[src/rtl/acl_txarq_sched_pkg.sv]
// Shared types and constants for the ACL TX ARQ scheduler.
package acl_txarq_sched_pkg;

    localparam int unsigned RETX_W_DEF = 4;
    localparam int unsigned OCC_W      = 2;

    typedef enum logic [0:0] {
        StIdle,
        StWaitAck
    } state_e;

endpackage

[src/rtl/acl_bufocc_cnt.sv]
// Ping-pong TX buffer occupancy counter (0..MaxOcc) with load/release/flush and overflow pulse.
module acl_bufocc_cnt
    import acl_txarq_sched_pkg::*;
#(
    parameter int unsigned MaxOcc = 2
) (
    input  logic             clk_i,
    input  logic             rst_i,
    input  logic             load_i,
    input  logic             rel_i,
    input  logic             flush_i,
    output logic [OCC_W-1:0] occ_o,
    output logic [OCC_W-1:0] occ_nxt_o,
    output logic             ovf_o
);

    logic [OCC_W-1:0] occ_d, occ_q;
    logic             ovf_d, ovf_q;

    always_comb begin
        occ_d = occ_q;
        ovf_d = 1'b0;
        if (flush_i) begin
            occ_d = '0;
        end else if (load_i && !rel_i) begin
            if (occ_q == OCC_W'(MaxOcc)) begin
                ovf_d = 1'b1;
            end else begin
                occ_d = occ_q + OCC_W'(1);
            end
        end else if (rel_i && !load_i && (occ_q != '0)) begin
            occ_d = occ_q - OCC_W'(1);
        end
        // load coincident with release leaves the count unchanged
    end

    always_ff @(posedge clk_i) begin
        if (rst_i) begin
            occ_q <= '0;
            ovf_q <= 1'b0;
        end else begin
            occ_q <= occ_d;
            ovf_q <= ovf_d;
        end
    end

    assign occ_o     = occ_q;
    assign occ_nxt_o = occ_d;
    assign ovf_o     = ovf_q;

endmodule

[src/rtl/acl_txarq_sched.sv]
// ACL TX ARQ scheduler: SEQN/ARQN handling over two ping-pong TX buffers.
// Define ACL_RETX_LIMIT_EN to enable the retransmit limit and drop_p.
module acl_txarq_sched
    import acl_txarq_sched_pkg::*;
#(
    parameter int unsigned RETX_W = RETX_W_DEF,
    parameter int unsigned NBUF   = 2
) (
    input  logic              clk_6M,
    input  logic              rstz,
    input  logic              ms_tslot_p,
    input  logic              tx_slot_acl,
    input  logic              rx_hdr_p,
    input  logic              dec_hecgood,
    input  logic              rx_arqn,
    input  logic              rx_flow,
    input  logic              buf_load_p,
    input  logic              flush_p,
    input  logic [RETX_W-1:0] retx_limit,
    output logic              tx_bufsel,
    output logic              tx_has_data,
    output logic              tx_seqn,
    output logic [1:0]        buf_occ,
    output logic [RETX_W-1:0] retx_cnt,
    output logic              txdone_p,
    output logic              drop_p,
    output logic              ovf_err_p
);

    state_e            state_d, state_q;
    logic              bufsel_d, bufsel_q;
    logic              has_d, has_q;
    logic              seqn_d, seqn_q;
    logic [RETX_W-1:0] retx_d, retx_q;
    logic              flow_d, flow_q;
    logic              txdone_d, txdone_q;
    logic              drop_d, drop_q;
    logic              rel;
    logic              good_hdr;
    logic              limit_hit;
    logic [RETX_W:0]   retx_p1;
    logic [RETX_W-1:0] retx_inc;
    logic [OCC_W-1:0]  occ_q, occ_nxt;

    assign good_hdr = rx_hdr_p && dec_hecgood;
    assign retx_p1  = {1'b0, retx_q} + {{RETX_W{1'b0}}, 1'b1};
    assign retx_inc = (&retx_q) ? retx_q : retx_p1[RETX_W-1:0];

`ifdef ACL_RETX_LIMIT_EN
    assign limit_hit = (retx_limit != '0) && (retx_p1 == {1'b0, retx_limit});
`else
    logic unused_retx_limit;
    assign unused_retx_limit = ^retx_limit;
    assign limit_hit = 1'b0;
`endif

    always_comb begin
        state_d  = state_q;
        bufsel_d = bufsel_q;
        has_d    = has_q;
        seqn_d   = seqn_q;
        retx_d   = retx_q;
        flow_d   = flow_q;
        txdone_d = 1'b0;
        drop_d   = 1'b0;
        rel      = 1'b0;

        if (good_hdr) flow_d = rx_flow;

        if (state_q == StWaitAck) begin
            if (good_hdr && rx_arqn) begin
                rel      = 1'b1;
                txdone_d = 1'b1;
                state_d  = StIdle;
            end else if (good_hdr || ms_tslot_p) begin
                state_d = StIdle;
                if (limit_hit) begin
                    rel    = 1'b1;
                    drop_d = 1'b1;
                end else begin
                    retx_d = retx_inc;
                end
            end
        end

        if (rel) begin
            bufsel_d = ~bufsel_q;
            seqn_d   = ~seqn_q;
            retx_d   = '0;
        end

        // Start decision sees the post-ACK/NAK state and occupancy of this same cycle
        if (ms_tslot_p) begin
            if ((state_d == StIdle) && tx_slot_acl && (occ_nxt != '0) && flow_d) begin
                state_d = StWaitAck;
                has_d   = 1'b1;
            end else begin
                has_d = 1'b0;
            end
        end

        if (flush_p) begin
            state_d  = StIdle;
            bufsel_d = bufsel_q;
            seqn_d   = seqn_q;
            has_d    = 1'b0;
            retx_d   = '0;
            flow_d   = flow_q;
            txdone_d = 1'b0;
            drop_d   = 1'b0;
            rel      = 1'b0;
        end
    end

    always_ff @(posedge clk_6M) begin
        if (rstz) begin
            state_q  <= StIdle;
            bufsel_q <= 1'b0;
            has_q    <= 1'b0;
            seqn_q   <= 1'b1;
            retx_q   <= '0;
            flow_q   <= 1'b1;
            txdone_q <= 1'b0;
            drop_q   <= 1'b0;
        end else begin
            state_q  <= state_d;
            bufsel_q <= bufsel_d;
            has_q    <= has_d;
            seqn_q   <= seqn_d;
            retx_q   <= retx_d;
            flow_q   <= flow_d;
            txdone_q <= txdone_d;
            drop_q   <= drop_d;
        end
    end

    acl_bufocc_cnt #(
        .MaxOcc (NBUF)
    ) u_bufocc (
        .clk_i     (clk_6M),
        .rst_i     (rstz),
        .load_i    (buf_load_p),
        .rel_i     (rel),
        .flush_i   (flush_p),
        .occ_o     (occ_q),
        .occ_nxt_o (occ_nxt),
        .ovf_o     (ovf_err_p)
    );

    assign tx_bufsel   = bufsel_q;
    assign tx_has_data = has_q;
    assign tx_seqn     = seqn_q;
    assign buf_occ     = occ_q;
    assign retx_cnt    = retx_q;
    assign txdone_p    = txdone_q;
    assign drop_p      = drop_q;

endmodule
[config.mk]
export PLATFORM = ihp-sg13g2
export DESIGN_NAME = acl_txarq_sched
export DESIGN_NICKNAME = d
export VERILOG_FILES = /design/src/rtl/acl_txarq_sched_pkg.sv /design/src/rtl/acl_bufocc_cnt.sv /design/src/rtl/acl_txarq_sched.sv
export SDC_FILE = /design/constraint.sdc
export NUM_CORES = 1
export LEC_CHECK = 0
export BUFFER_PORTS_ARGS = -buffer_cell sg13g2_buf_2
export CAP_MARGIN = 25
export CORE_AREA = 20 20 83 86
export CTS_CLUSTER_SIZE = 6
export DETAILED_ROUTE_END_ITERATION = 7
export DIE_AREA = 0 0 103 106
export GPL_ROUTABILITY_DRIVEN = 0
export HOLD_SLACK_MARGIN = 0.08
export SKIP_LAST_GASP = 1
export SYNTH_ARGS = -nofsm -noshare
export SYNTH_HDL_FRONTEND = slang
export SYNTH_HIERARCHICAL = 1
export SYNTH_SLANG_ARGS = --single-unit
[constraint.sdc]
create_clock -name clk_6M -period 3.55 [get_ports clk_6M]
set_input_delay 0.5325 -clock clk_6M [delete_from_list [all_inputs] [get_ports clk_6M]]
set_output_delay 0.5325 -clock clk_6M [all_outputs]
set_load 0.01 [all_outputs]
**Yosys cells after proc, flatten, opt, wreduce, memory -nomap -nowiden**

Cells that the tools add are included.

- Flip-flop bits (word level): 13
- Word-level logic and storage cells: 54

- Add/subtract/negate cells: 3
- Equal/unequal tests: 1
- Mux-type cells: 15
- Bitwise logic cells: 7
- Reduce and logical (&&, ||, !) cells: 19

Operator list:

| cell | count |
|---|---|
| 1-bit 2-to-1 mux | 11 |
| 1-bit logical AND | 8 |
| 2-bit 2-to-1 mux | 4 |
| 4-bit AND reduction | 2 |
| 1-bit NOT | 7 |
| 3-bit OR reduction | 2 |
| 4-bit by 1-bit adder with 4-bit output (second input constant) | 1 |
| 2-bit nonzero test | 2 |
| 2-bit by 1-bit adder with 2-bit output (second input constant) | 1 |
| 2-bit == test (second input constant) | 1 |
| 1-bit zero test | 2 |
| 2-bit AND reduction | 1 |
| 2-bit OR reduction | 1 |
| 2-bit by 1-bit subtractor with 2-bit output (second input constant) | 1 |
| 1-bit logical OR | 1 |

**Logic depth before layout (Yosys ltp)**

Gate-level depths: netlist of the first run.

- Word-level depth: 15
- Depth in mapped cells: 8

**Modules after synthesis**

The synthesis of the first run kept the hierarchy.

Modules (own cells, without submodules):

| module | instances | cells each | area an instance (um^2) | seq. area each (um^2) |
|---|---|---|---|---|
| acl_txarq_sched | 1 | 61 | 996.1 | 489.9 |
| acl_bufocc_cnt | 1 | 23 | 339.3 | 147.0 |

**Worst setup path before layout of the first run**

No wires, ideal clock.

- Path type: input -> register
- Start: input flush_p
- End: register state_q
- Setup time: 0.124 ns
- Data arrival time: 1.421 ns
- Data required time: 3.426 ns
- Setup slack: 2.005 ns
- Stages on the path: 8
- Cell sequence: nand3b_1 > nor2_1 > nor2b_1 > a221oi_1 > nor2b_1 > or2_1 > nand4_1 > a21oi_1

- Cells in the longest elaborated chain, start to end: 11

RTL lines:

| what | RTL line | RTL |
|---|---|---|
| start: declaration | acl_txarq_sched.sv:18 | `input logic flush_p,` |
| 1-bit 2-to-1 mux (*) | n/a |  |
| named net rel | acl_txarq_sched.sv:38 | `logic rel;` |
| 1-bit logical AND (2 in a row) | acl_bufocc_cnt.sv:31 | `end else if (rel_i && !load_i && (occ_q != '0)) begin` |
| 2-bit 2-to-1 mux | acl_bufocc_cnt.sv:31 |  |
| 2-bit 2-to-1 mux (*) | acl_bufocc_cnt.sv:25 | `end else if (load_i && !rel_i) begin` |
| 2-bit 2-to-1 mux (*) | acl_bufocc_cnt.sv:23 | `if (flush_i) begin` |
| named net occ_nxt[1] | acl_txarq_sched.sv:43 | `logic [OCC_W-1:0] occ_q, occ_nxt;` |
| 2-bit nonzero test (*) | acl_txarq_sched.sv:94 | `if ((state_d == StIdle) && tx_slot_acl && (occ_nxt != '0) && flow_d) begin` |
| 1-bit logical AND (*) (2 in a row) | acl_txarq_sched.sv:94 |  |
| 1-bit 2-to-1 mux (*) | acl_txarq_sched.sv:94 |  |
| 1-bit 2-to-1 mux (*) | acl_txarq_sched.sv:93 | `if (ms_tslot_p) begin` |
| end signal: assignment | acl_txarq_sched.sv:117 | `state_q <= StIdle;` |
| end signal: assignment | acl_txarq_sched.sv:126 | `state_q <= state_d;` |
| end: declaration | acl_txarq_sched.sv:30 | `state_e state_d, state_q;` |

The timed path passes the listed nets; every way through them passes the cells marked *.
A chain may end at the register's enable or synchronous reset.

**Worst setup path after layout of the first run**

Ends and elaborated chain as after synthesis.

==> flow_summary.ini, run 1 <==
[worst_setup_path]
length_in_cells_of_the_worst_reg_to_reg_path = 8
crit_slowest_cell = sg13g2_nand3b_1
critPathKind = input port to register
cp.buffers_inverters = 1
cp_slowest_stage_delay_ns = 0.25
crit_top_cell = sg13g2_nor2b_1
critPathArrivalTime_ns = 1.73
path_delay_family = simple AND/OR/NAND/NOR gates
r2r-end = state_q
path_max_fanout = 6
critical_path.endpoint_type = register
rr_startpoint = state_q
setup.worst_path.start_class = input port
worst-endpoint-required_ns = 3.60
reg2reg_slack_ns = 2.24
worstPathCellList = buf_2 > nand3b_1 > nor2_1 > nor2b_1 > a221oi_1 > nor2b_1 > or2_1 > nand4_1 > a21oi_1

[floorplanning]
dieWidth_um = 103
floorplan.die_area_sq_um = 10920
tap-cell-count = 0
core_sq_um = 3774
die-height_um = 106
floorplan.io_pins = 26
rows = 16
start_util_pct = 35.38

[clocking]
post-cts-setup-buffers = 0
quantity_of_gates_resized_following_cts = 0
clkSlewWorstSetupHoldPaths_ns = 0.07
cts_tree = done
htree_num_levels = 1
cts.path.max_buffers = 2
clock_latency_ns = 0.17
number_of_cts_inserted_buffers = 3
ctsRootBufferMaster = sg13g2_buf_2
cts_sinks = 13
post_cts_hold_buffer_count = 0

[synth]
netlist.top_cell.by_area = sg13g2_dfrbpq_1
synth_area_sq_um = 1335
yosys_warnings = 4
synthesis.instances = 84
synthesis.area_per_instance_sq_um = 15.90
synth_area_leaders = sg13g2_dfrbpq_1 48%, sg13g2_a221oi_1 6.5%, sg13g2_a21oi_1 5.4%
synth.ff_latch_count = 13
synth_flop_cell = sg13g2_dfrbpq_1
synth_sequential_area_ratio_pct = 47.69
synth_cell_type_count = 23
yosysMostFrequentCell = sg13g2_dfrbpq_1
synth_common_cells = 13 x sg13g2_dfrbpq_1, 8 x sg13g2_a21oi_1, 6 x sg13g2_a221oi_1, 6 x sg13g2_and2_1
synth_top_cell_area_share_pct = 47.69

[power_and_ir_drop]
static-leakage-power_nw = 137.9
worst_ir_drop_vdd_mv = 0.8219
cellPowerDensity_nw_per_um2 = 159.9

[global_routing]
grt_antenna_before_repair = 0
first_global_vias = 710
grt_usage_pct = 3.372
grt.overflow.total = 0
wire_length_of_the_first_global_routing_pass_um = 4125
maximum_number_of_pins_on_one_net_before_global_route_repair = 9

[cells_and_area]
n_antenna_cell = 0
final_area_sq_um = 1629
finish.utilization_pct = 43.17
fill_cells = 244
layout-drive-gt1-share_pct = 20.17
nNetsFinal = 134
synthToLayoutAreaGrowth_pct = 22.01
seqCellArea_sq_um = 636.9
multiInputGateArea_sq_um = 642.3

[min_path]
worst_hold_path_type = register to register
holdCritStartpoint = tx_has_data
hold_path_end = tx_has_data
worstHoldPathCells = 2

[placed_design]
placed_cell_area_sq_um = 1597
dp.final_hpwl_um = 2015
numPortBuffers = 20

[sta]
hold_slack_ns = 0.3173
timing_worst_slew_pin_value_ns = 0.2459
final-setup-viol-count = 0
setup-tns-final_ns = 0
slew-limit-headroom_pct = 90.19
max_freq_mhz = 593.3
timing_max_transition_violations_final = 0
period_share_pct = 47.48
drv_fanout = 0
post-route-min-period_ns = 1.685
unrepaired_setup_endpoints_after_global_routing = false
hold_viol_final = 0
timing.clock.skew_ns = 0.001667

[route]
metal2Wirelength_um = 1258
drt.antenna.violating_nets = 0
metal3WireLength_um = 1148
wl_metal4_um = 61
detail_route.drc_violations = 0
detailedRoute.firstPassIterationCount = 4
totalWireLength_um = 2467
post_drt_wl_per_cell_um = 20.73
detail_route.vias_per_cell = 5.748
routed-via-count = 684
detailedRoute.firstIterationViolations = 54

[run_status]
outcome = finished, final reports clean

[flow_run]
timing.max_cap.violations = 0
through the flow:
step	instances	power (mW)	setup WS, ns
6_report	119	0.2605	1.865
2_1_floorplan	95	0.2097	2.005
3_3_place_gp	115	0.2175	1.701
4_1_cts	119	0.2628	1.879
3_5_place_dp	115	0.2177	1.708
5_1_grt	119	0.2702	1.698
power breakdown:
part	internal [mW]	switching [mW]	total, mW
logic	0.00811	0.0102	0.0184
clock network	0.0178	0.0287	0.0467
registers	0.195	0.000988	0.196
total	0.220	0.0399	0.261
state kept, by name (all words and copies together), names as in the netlist:
register        flops
tx_bufsel           1
tx_has_data         1
retx_cnt            4
state_q             1
txdone_p            1
u_bufocc/occ_o      2
tx_seqn             1
u_bufocc/ovf_o      1
flow_q              1
layout make-up:
class / count / area share, %
clock inverter: 1 / 0.3341
clock buffer: 3 / 1.670
inverter: 5 / 1.670
sequential: 13 / 39.09
timing repair buffer: 21 / 11.58
tie: 14 / 6.236
multi-input combinational: 62 / 39.42
tightest hold or removal path: cells and delay by family (launching register included):
family,cells,cell delay (ns)
and+or+nand+nor,1,0.05
AOI/OAI and AO/OA,1,0.05
DFF,1,0.19
placed cells by master, fill, tap and decap left out, drive strengths merged:
cell     n
nor2b    4
or2      4
mux2     1
nor2     4
a21oi    8
nand2    3
nand3    3
nand3b   4
inv      6
and2     6
nor3     1
a21o     2
or3      2
buf     24
nand2b   3
tiehi   13
nand4    5
a221oi   6
tielo    1
and3     3
o21ai    3
dfrbpq  13
worst max path at each step:
| stage | end | depth (start not counted) | start | slack, ns |
|---|---|---|---|---|
| after CTS | state_q | 9 | flush_p | 1.88 |
| after global routing | tx_has_data | 9 | flush_p | 1.70 |
| after global placement | tx_has_data | 9 | flush_p | 1.70 |
| after detailed placement | tx_has_data | 9 | flush_p | 1.71 |
| after floorplan | state_q | 8 | flush_p | 2.00 |
| final | state_q | 9 | flush_p | 1.86 |
logic make-up after synthesis:
family          synth area share (%)
simple gates                   30.84
compound gates                 15.90
flops                          47.69
buf+inv                        2.582
other cells                    1.630
mux                            1.359
metal layers:
metal / vias to the layer above / global-route usage, % / share of wire, %
Metal3: 8 / 5.234 / 47
Metal5: - / 0 / 0
Metal2: 308 / 8.782 / 51
Metal1: 368 / - / -
Metal4: 0 / 0 / 2.5
(Power assumes the default switching activity.)
==> run 2, diff against run 1 <==
- ABC_AREA: default -> 1
- clock period: 3.55 -> 1.45 ns (I/O delays scaled with it)
==> flow_summary.ini, run 2 <==
[run_status]
outcome = finished, final reports clean

[sta]
post-route-min-period_ns = 1.188
slew-limit-headroom_pct = 92.95
timing_worst_slew_pin_value_ns = 0.1768
setup_ws_ns = 0.2622
timing_max_transition_violations_final = 0
timing.clock.skew_ns = 0.001150
hold_viol_final = 0
unrepaired_setup_endpoints_after_global_routing = false
period_share_pct = 81.92
max_freq_mhz = 841.9
setup-tns-final_ns = 0
final-setup-viol-count = 0
drv_fanout = 0

[power_and_ir_drop]
cellPowerDensity_nw_per_um2 = 393.6
static-leakage-power_nw = 137.2
p_seq_share_pct = 74.7
sw_frac_of_total_pct = 16.00
clkPwrFrac_pct = 18.3
net-switching-power_mw = 0.1031
p_int_mw = 0.5410
worst_ir_drop_vdd_mv = 2.825
comb_power_share_pct = 7.1

[synth]
yosysMostFrequentCell = sg13g2_nor2_1
synth.ff_latch_count = 13
synth_cell_type_count = 20
synth_flop_cell = sg13g2_dfrbpq_1
synth_sequential_area_ratio_pct = 47.43
synth_top_cell_area_share_pct = 47.43
synthesis.area_per_instance_sq_um = 13.70
synth_area_leaders = sg13g2_dfrbpq_1 47%, sg13g2_nor2_1 8.6%, sg13g2_nand2_1 7.0%
netlist.top_cell.by_area = sg13g2_dfrbpq_1
yosys_warnings = 4
synth_area_sq_um = 1343
synth_common_cells = 16 x sg13g2_nor2_1, 14 x sg13g2_inv_1, 13 x sg13g2_dfrbpq_1, 13 x sg13g2_nand2_1, 8 x sg13g2_a21oi_1
synthesis.instances = 98

[global_routing]
grt.overflow.total = 0
grt_usage_pct = 3.044
first_global_vias = 654
grt_antenna_before_repair = 0
wire_length_of_the_first_global_routing_pass_um = 3607
maximum_number_of_pins_on_one_net_before_global_route_repair = 9

[cells_and_area]
final_cells = 133
finish.utilization_pct = 43.37
layout_commonest_cell = sg13g2_buf_2
fill_cells = 245
most-common-layout-cells = 23 x sg13g2_buf_2, 16 x sg13g2_nor2_1, 15 x sg13g2_inv_1
nNetsFinal = 148
synthToLayoutAreaGrowth_pct = 21.89
n_antenna_cell = 0
largest_register_ff_count = 4
layout-drive-gt1-share_pct = 27.07

[worst_setup_path]
reg2reg_slack_ns = 0.27
worst-endpoint-required_ns = 1.50
path_delay_family = simple AND/OR/NAND/NOR gates
cp.buffers_inverters = 3
setup.worst_path.start_class = input port
critPathArrivalTime_ns = 1.24
critical_path.endpoint_type = register
critPathKind = input port to register
worstPathCellList = buf_2 > nand3_1 > nor2_2 > nand2_2 > inv_1 > inv_4 > nor2_2 > nor2_1 > nand2_1 > nand2_2 > nor2_1 > nor2_1 > nor3_1 > nand2_1 > a21oi_1
path_max_fanout = 3
cp_slowest_stage_delay_ns = 0.15
crit_top_cell = sg13g2_nor2_1
crit_slowest_cell = sg13g2_nand3_1

[flow_run]
timing.max_cap.violations = 0

[floorplanning]
die-height_um = 106
start_util_pct = 35.58
core_sq_um = 3774
floorplan.die_area_sq_um = 10920
tap-cell-count = 0
floorplan.io_pins = 26
dieWidth_um = 103
rows = 16

[clocking]
cts.path.max_buffers = 2
ctsRootBufferMaster = sg13g2_buf_2
clkSlewWorstSetupHoldPaths_ns = 0.07
cts_tree = done
number_of_cts_inserted_buffers = 3
post_cts_hold_buffer_count = 0
quantity_of_gates_resized_following_cts = 0
cts_sinks = 13
clock_latency_ns = 0.17
post-cts-setup-buffers = 0
htree_num_levels = 1

[route]
totalWireLength_um = 2221
detailedRoute.firstIterationViolations = 18
detailedRoute.firstPassIterationCount = 4
detail_route.drc_violations = 0
routed-via-count = 613
drt.antenna.violating_nets = 0
post_drt_wl_per_cell_um = 16.70
detail_route.vias_per_cell = 4.609

[min_path]
worst_hold_path_type = input port to register

[placed_design]
dp.final_hpwl_um = 1868
post-place-cells = 129
numPortBuffers = 20
dp_slack_ns = 0.05512
-- run 2: cell count changes after synthesis, moves of 5 or more --
cell	delta
sg13g2_nor2_1	+12
sg13g2_nand2_1	+10
sg13g2_inv_1	+9
sg13g2_nand2_2	+7
sg13g2_a221oi_1	-6
sg13g2_and2_1	-6
sg13g2_nand4_1	-5
-- run 2: final timing paths --
check	cells past startpoint	end	startpoint
setup reg to reg	14	tx_has_data	state_q
hold / removal	2	txdone_p	rstz
hold reg to reg	1	tx_seqn	tx_seqn
setup / recovery	15	tx_has_data	dec_hecgood
-- run 2: cells by family after synthesis --
kind of cell	Yosys count	synth area share, %
other	3	1.622
multiplexers	1	1.351
flip-flops	13	47.43
XOR/XNOR	1	1.081
buffers and inverters	17	7.838
AND/OR/NAND/NOR	54	34.59
AO/OA/AOI/OAI	9	6.081
-- run 2: area by class of cell --
cell class | instances | area [sq um] | area share [%]
repair buffers | 21 | 188.7 | 11.53
clock inverters | 1 | 5.443 | 0.3326
multi-input cells | 65 | 578.8 | 35.37
inverters | 16 | 97.98 | 5.987
clock buffers | 3 | 27.22 | 1.663
tie cells | 14 | 101.6 | 6.208
flip-flops and latches | 13 | 636.9 | 38.91
-- run 2: power by group through the flow --
stage	clock network, mW	registers (mW)	logic (mW)
5_1_grt	0.137	0.479	0.0519
2_1_floorplan	0	0.492	0.0275
3_3_place_gp	0	0.491	0.0442
4_1_cts	0.126	0.480	0.0454
3_5_place_dp	0	0.492	0.0453
6_report	0.118	0.481	0.0455
-- run 2: per-stage QoR --
stage,cell area (sq um),power [mW],hold slack (ns)
CTS,1637,0.6518,0.2187
global placement,1604,0.5356,0.2840
floorplan,1422,0.5193,0.2734
global route,1637,0.6682,0.2195
finish,1637,0.6442,0.2285
detailed placement,1604,0.5368,0.2965
-- run 2: metal layers --
metal | wire [um] | vias up | global-route usage (%)
Metal1 | - | 363 | -
Metal2 | 1273 | 244 | 8.276
Metal3 | 929 | 6 | 4.477
Metal4 | 18 | 0 | 0
Metal5 | 0 | - | 0
-- run 2: worst reg2reg max path, stage delays in order (launching register included) --
cell and delay (ns):
sg13g2_dfrbpq_1 0.22, sg13g2_inv_1 0.05, sg13g2_nor2_2 0.07, sg13g2_nand2_2 0.06, sg13g2_inv_1 0.06, sg13g2_inv_4 0.03, sg13g2_nor2_2 0.06, sg13g2_nor2_1 0.05
sg13g2_nand2_1 0.05, sg13g2_nand2_2 0.05, sg13g2_nor2_1 0.06, sg13g2_nor2_1 0.05, sg13g2_nor3_1 0.08, sg13g2_nand2_1 0.09, sg13g2_a21oi_1 0.08
==> run 3, diff against run 2 <==
- clock period: 1.45 -> 0.95 ns (I/O delays scaled with it)
==> flow_summary.ini, run 3 (synthesized netlist as in run 2, its figures left out) <==
[floorplanning]
floorplan.io_pins = 26
core_sq_um = 3774
dieWidth_um = 103
start_util_pct = 35.58
floorplan.die_area_sq_um = 10920
rows = 16
tap-cell-count = 0
die-height_um = 106

[cells_and_area]
most-common-layout-cells = 25 x sg13g2_buf_2, 19 x sg13g2_buf_1, 13 x sg13g2_inv_1, 13 x sg13g2_tiehi, 12 x sg13g2_dfrbpq_1
largest_register_ff_count = 4
nNetsFinal = 168
n_antenna_cell = 0
finish.utilization_pct = 49.09
synthToLayoutAreaGrowth_pct = 37.97
final_cells = 153
layout-drive-gt1-share_pct = 35.95
final_area_sq_um = 1853
layout_commonest_cell = sg13g2_buf_2

[clocking]
number_of_cts_inserted_buffers = 3
cts_tree = done
clkSlewWorstSetupHoldPaths_ns = 0.08
cts.path.max_buffers = 2
htree_num_levels = 1
clock_latency_ns = 0.18
cts_sinks = 13
ctsRootBufferMaster = sg13g2_buf_2

[sta]
setup-tns-final_ns = -0.4379
hold_viol_final = 0
timing_worst_slew_pin_value_ns = 0.1637
timing.clock.skew_ns = 0.005184
max_freq_mhz = 889.7
slew-limit-headroom_pct = 93.47
setup_ws_ns = -0.1740
unrepaired_setup_endpoints_after_global_routing = true
post-route-min-period_ns = 1.124
hold_slack_ns = 0.1393
final-setup-viol-count = 3
timing_max_transition_violations_final = 0
period_share_pct = 118.3
drv_fanout = 0

[global_routing]
grt_antenna_before_repair = 0
grt_usage_pct = 3.766
first_global_vias = 759
wire_length_of_the_first_global_routing_pass_um = 4492
grt.overflow.total = 0
maximum_number_of_pins_on_one_net_before_global_route_repair = 9

[power_and_ir_drop]
net-switching-power_mw = 0.1811
static-leakage-power_nw = 123.6
p_int_mw = 0.8386
p_seq_share_pct = 71.9
clkPwrFrac_pct = 18.7
sw_frac_of_total_pct = 17.76
cellPowerDensity_nw_per_um2 = 550.5
comb_power_share_pct = 9.4
worst_ir_drop_vdd_mv = 4.327
report.power.total_mw = 1.020

[min_path]
worst_hold_path_type = input port to register
holdCritStartpoint = rstz
hold_path_end = u_bufocc/occ_o[0]
worstHoldPathCells = 2

[route]
detail_route.drc_violations = 0
top_layer = Metal4
drt.antenna.violating_nets = 0
post_drt_wl_per_cell_um = 17.66
metal2Wirelength_um = 1615
detailedRoute.firstPassIterationCount = 4
routed-via-count = 717
detail_route.vias_per_cell = 4.686
metal3WireLength_um = 1036
wl_metal4_um = 50
totalWireLength_um = 2702
detailedRoute.firstIterationViolations = 65

[worst_setup_path]
r2r-end = tx_has_data
critPathKind = register to register
path_max_fanout = 3
rr_startpoint = state_q
critical_path.endpoint_type = register
length_in_cells_of_the_worst_reg_to_reg_path = 14
reg2reg_slack_ns = -0.17
worst-endpoint-required_ns = 1.01
critPathArrivalTime_ns = 1.19
setup.worst_path.start_class = register

[placed_design]
dp_slack_ns = -0.3085
placed_cell_area_sq_um = 1707
post-place-cells = 143
numPortBuffers = 20
dp.final_hpwl_um = 2061

[run_status]
violations = negative setup slack
outcome = finished, violations left

[flow_run]
timing.max_cap.violations = 0
-- run 3: cell types whose count changed in the layout (fill, tap and decap cells not counted), sizes merged --
| cell | previous run | this run |
|---|---|---|
| buf | 24 | 44 |
-- run 3: worst max-delay path by stage --
stage	slack, ns	cells past startpoint	startpoint	end
3_5_place_dp	-0.31	15	rx_hdr_p	tx_has_data
2_1_floorplan	-0.18	14	rx_hdr_p	state_q
6_report	-0.17	14	state_q	tx_has_data
3_3_place_gp	-0.27	15	rx_hdr_p	tx_has_data
5_1_grt	-0.27	14	state_q	tx_has_data
4_1_cts	-0.16	14	state_q	tx_has_data
-- run 3: layout make-up --
class                           instances  area [sq um]
Fill cell                             248          1921
Timing Repair Buffer                   41         337.5
Tie cell                               14         101.6
Clock inverter                          1         5.443
Multi-Input combinational cell         65         640.5
Clock buffer                            3         27.22
Inverter                               16         101.6
Sequential cell                        13         638.7
-- run 3: what timing repair did --
item                       4_1_cts  5_1_grt
resized for setup                7       11
setup endpoints to repair        2        4
pin swaps                        1        4
hold buffers                     0        0
setup buffers                    6        2
-- run 3: power by group through the flow --
stage	clock [mW]	combinational (mW)	sequential, mW
2_1_floorplan	0	0.0419	0.751
3_3_place_gp	0	0.0772	0.750
3_5_place_dp	0	0.0797	0.750
4_1_cts	0.202	0.0875	0.732
5_1_grt	0.223	0.108	0.731
6_report	0.191	0.0954	0.734
-- run 3: routing by layer --
metal   vias up  track usage [%]
Metal1      407                -
Metal5        -                0
Metal3       13            4.773
Metal4        0                0
Metal2      297            11.31
-- run 3: critical path, cell delays in order (launching register included) --
cell             delay (ns)
sg13g2_dfrbpq_2        0.22
sg13g2_inv_2           0.03
sg13g2_nor2_2          0.06
sg13g2_nand2_2         0.06
sg13g2_inv_2           0.04
sg13g2_inv_4           0.03
sg13g2_nand2_2         0.05
sg13g2_nand2_2         0.06
sg13g2_a21oi_2         0.08
sg13g2_nor2_2          0.05
sg13g2_nor2_2          0.05
sg13g2_nor2_2          0.04
sg13g2_nor3_2          0.10
sg13g2_nand2_2         0.08
sg13g2_a21oi_2         0.06
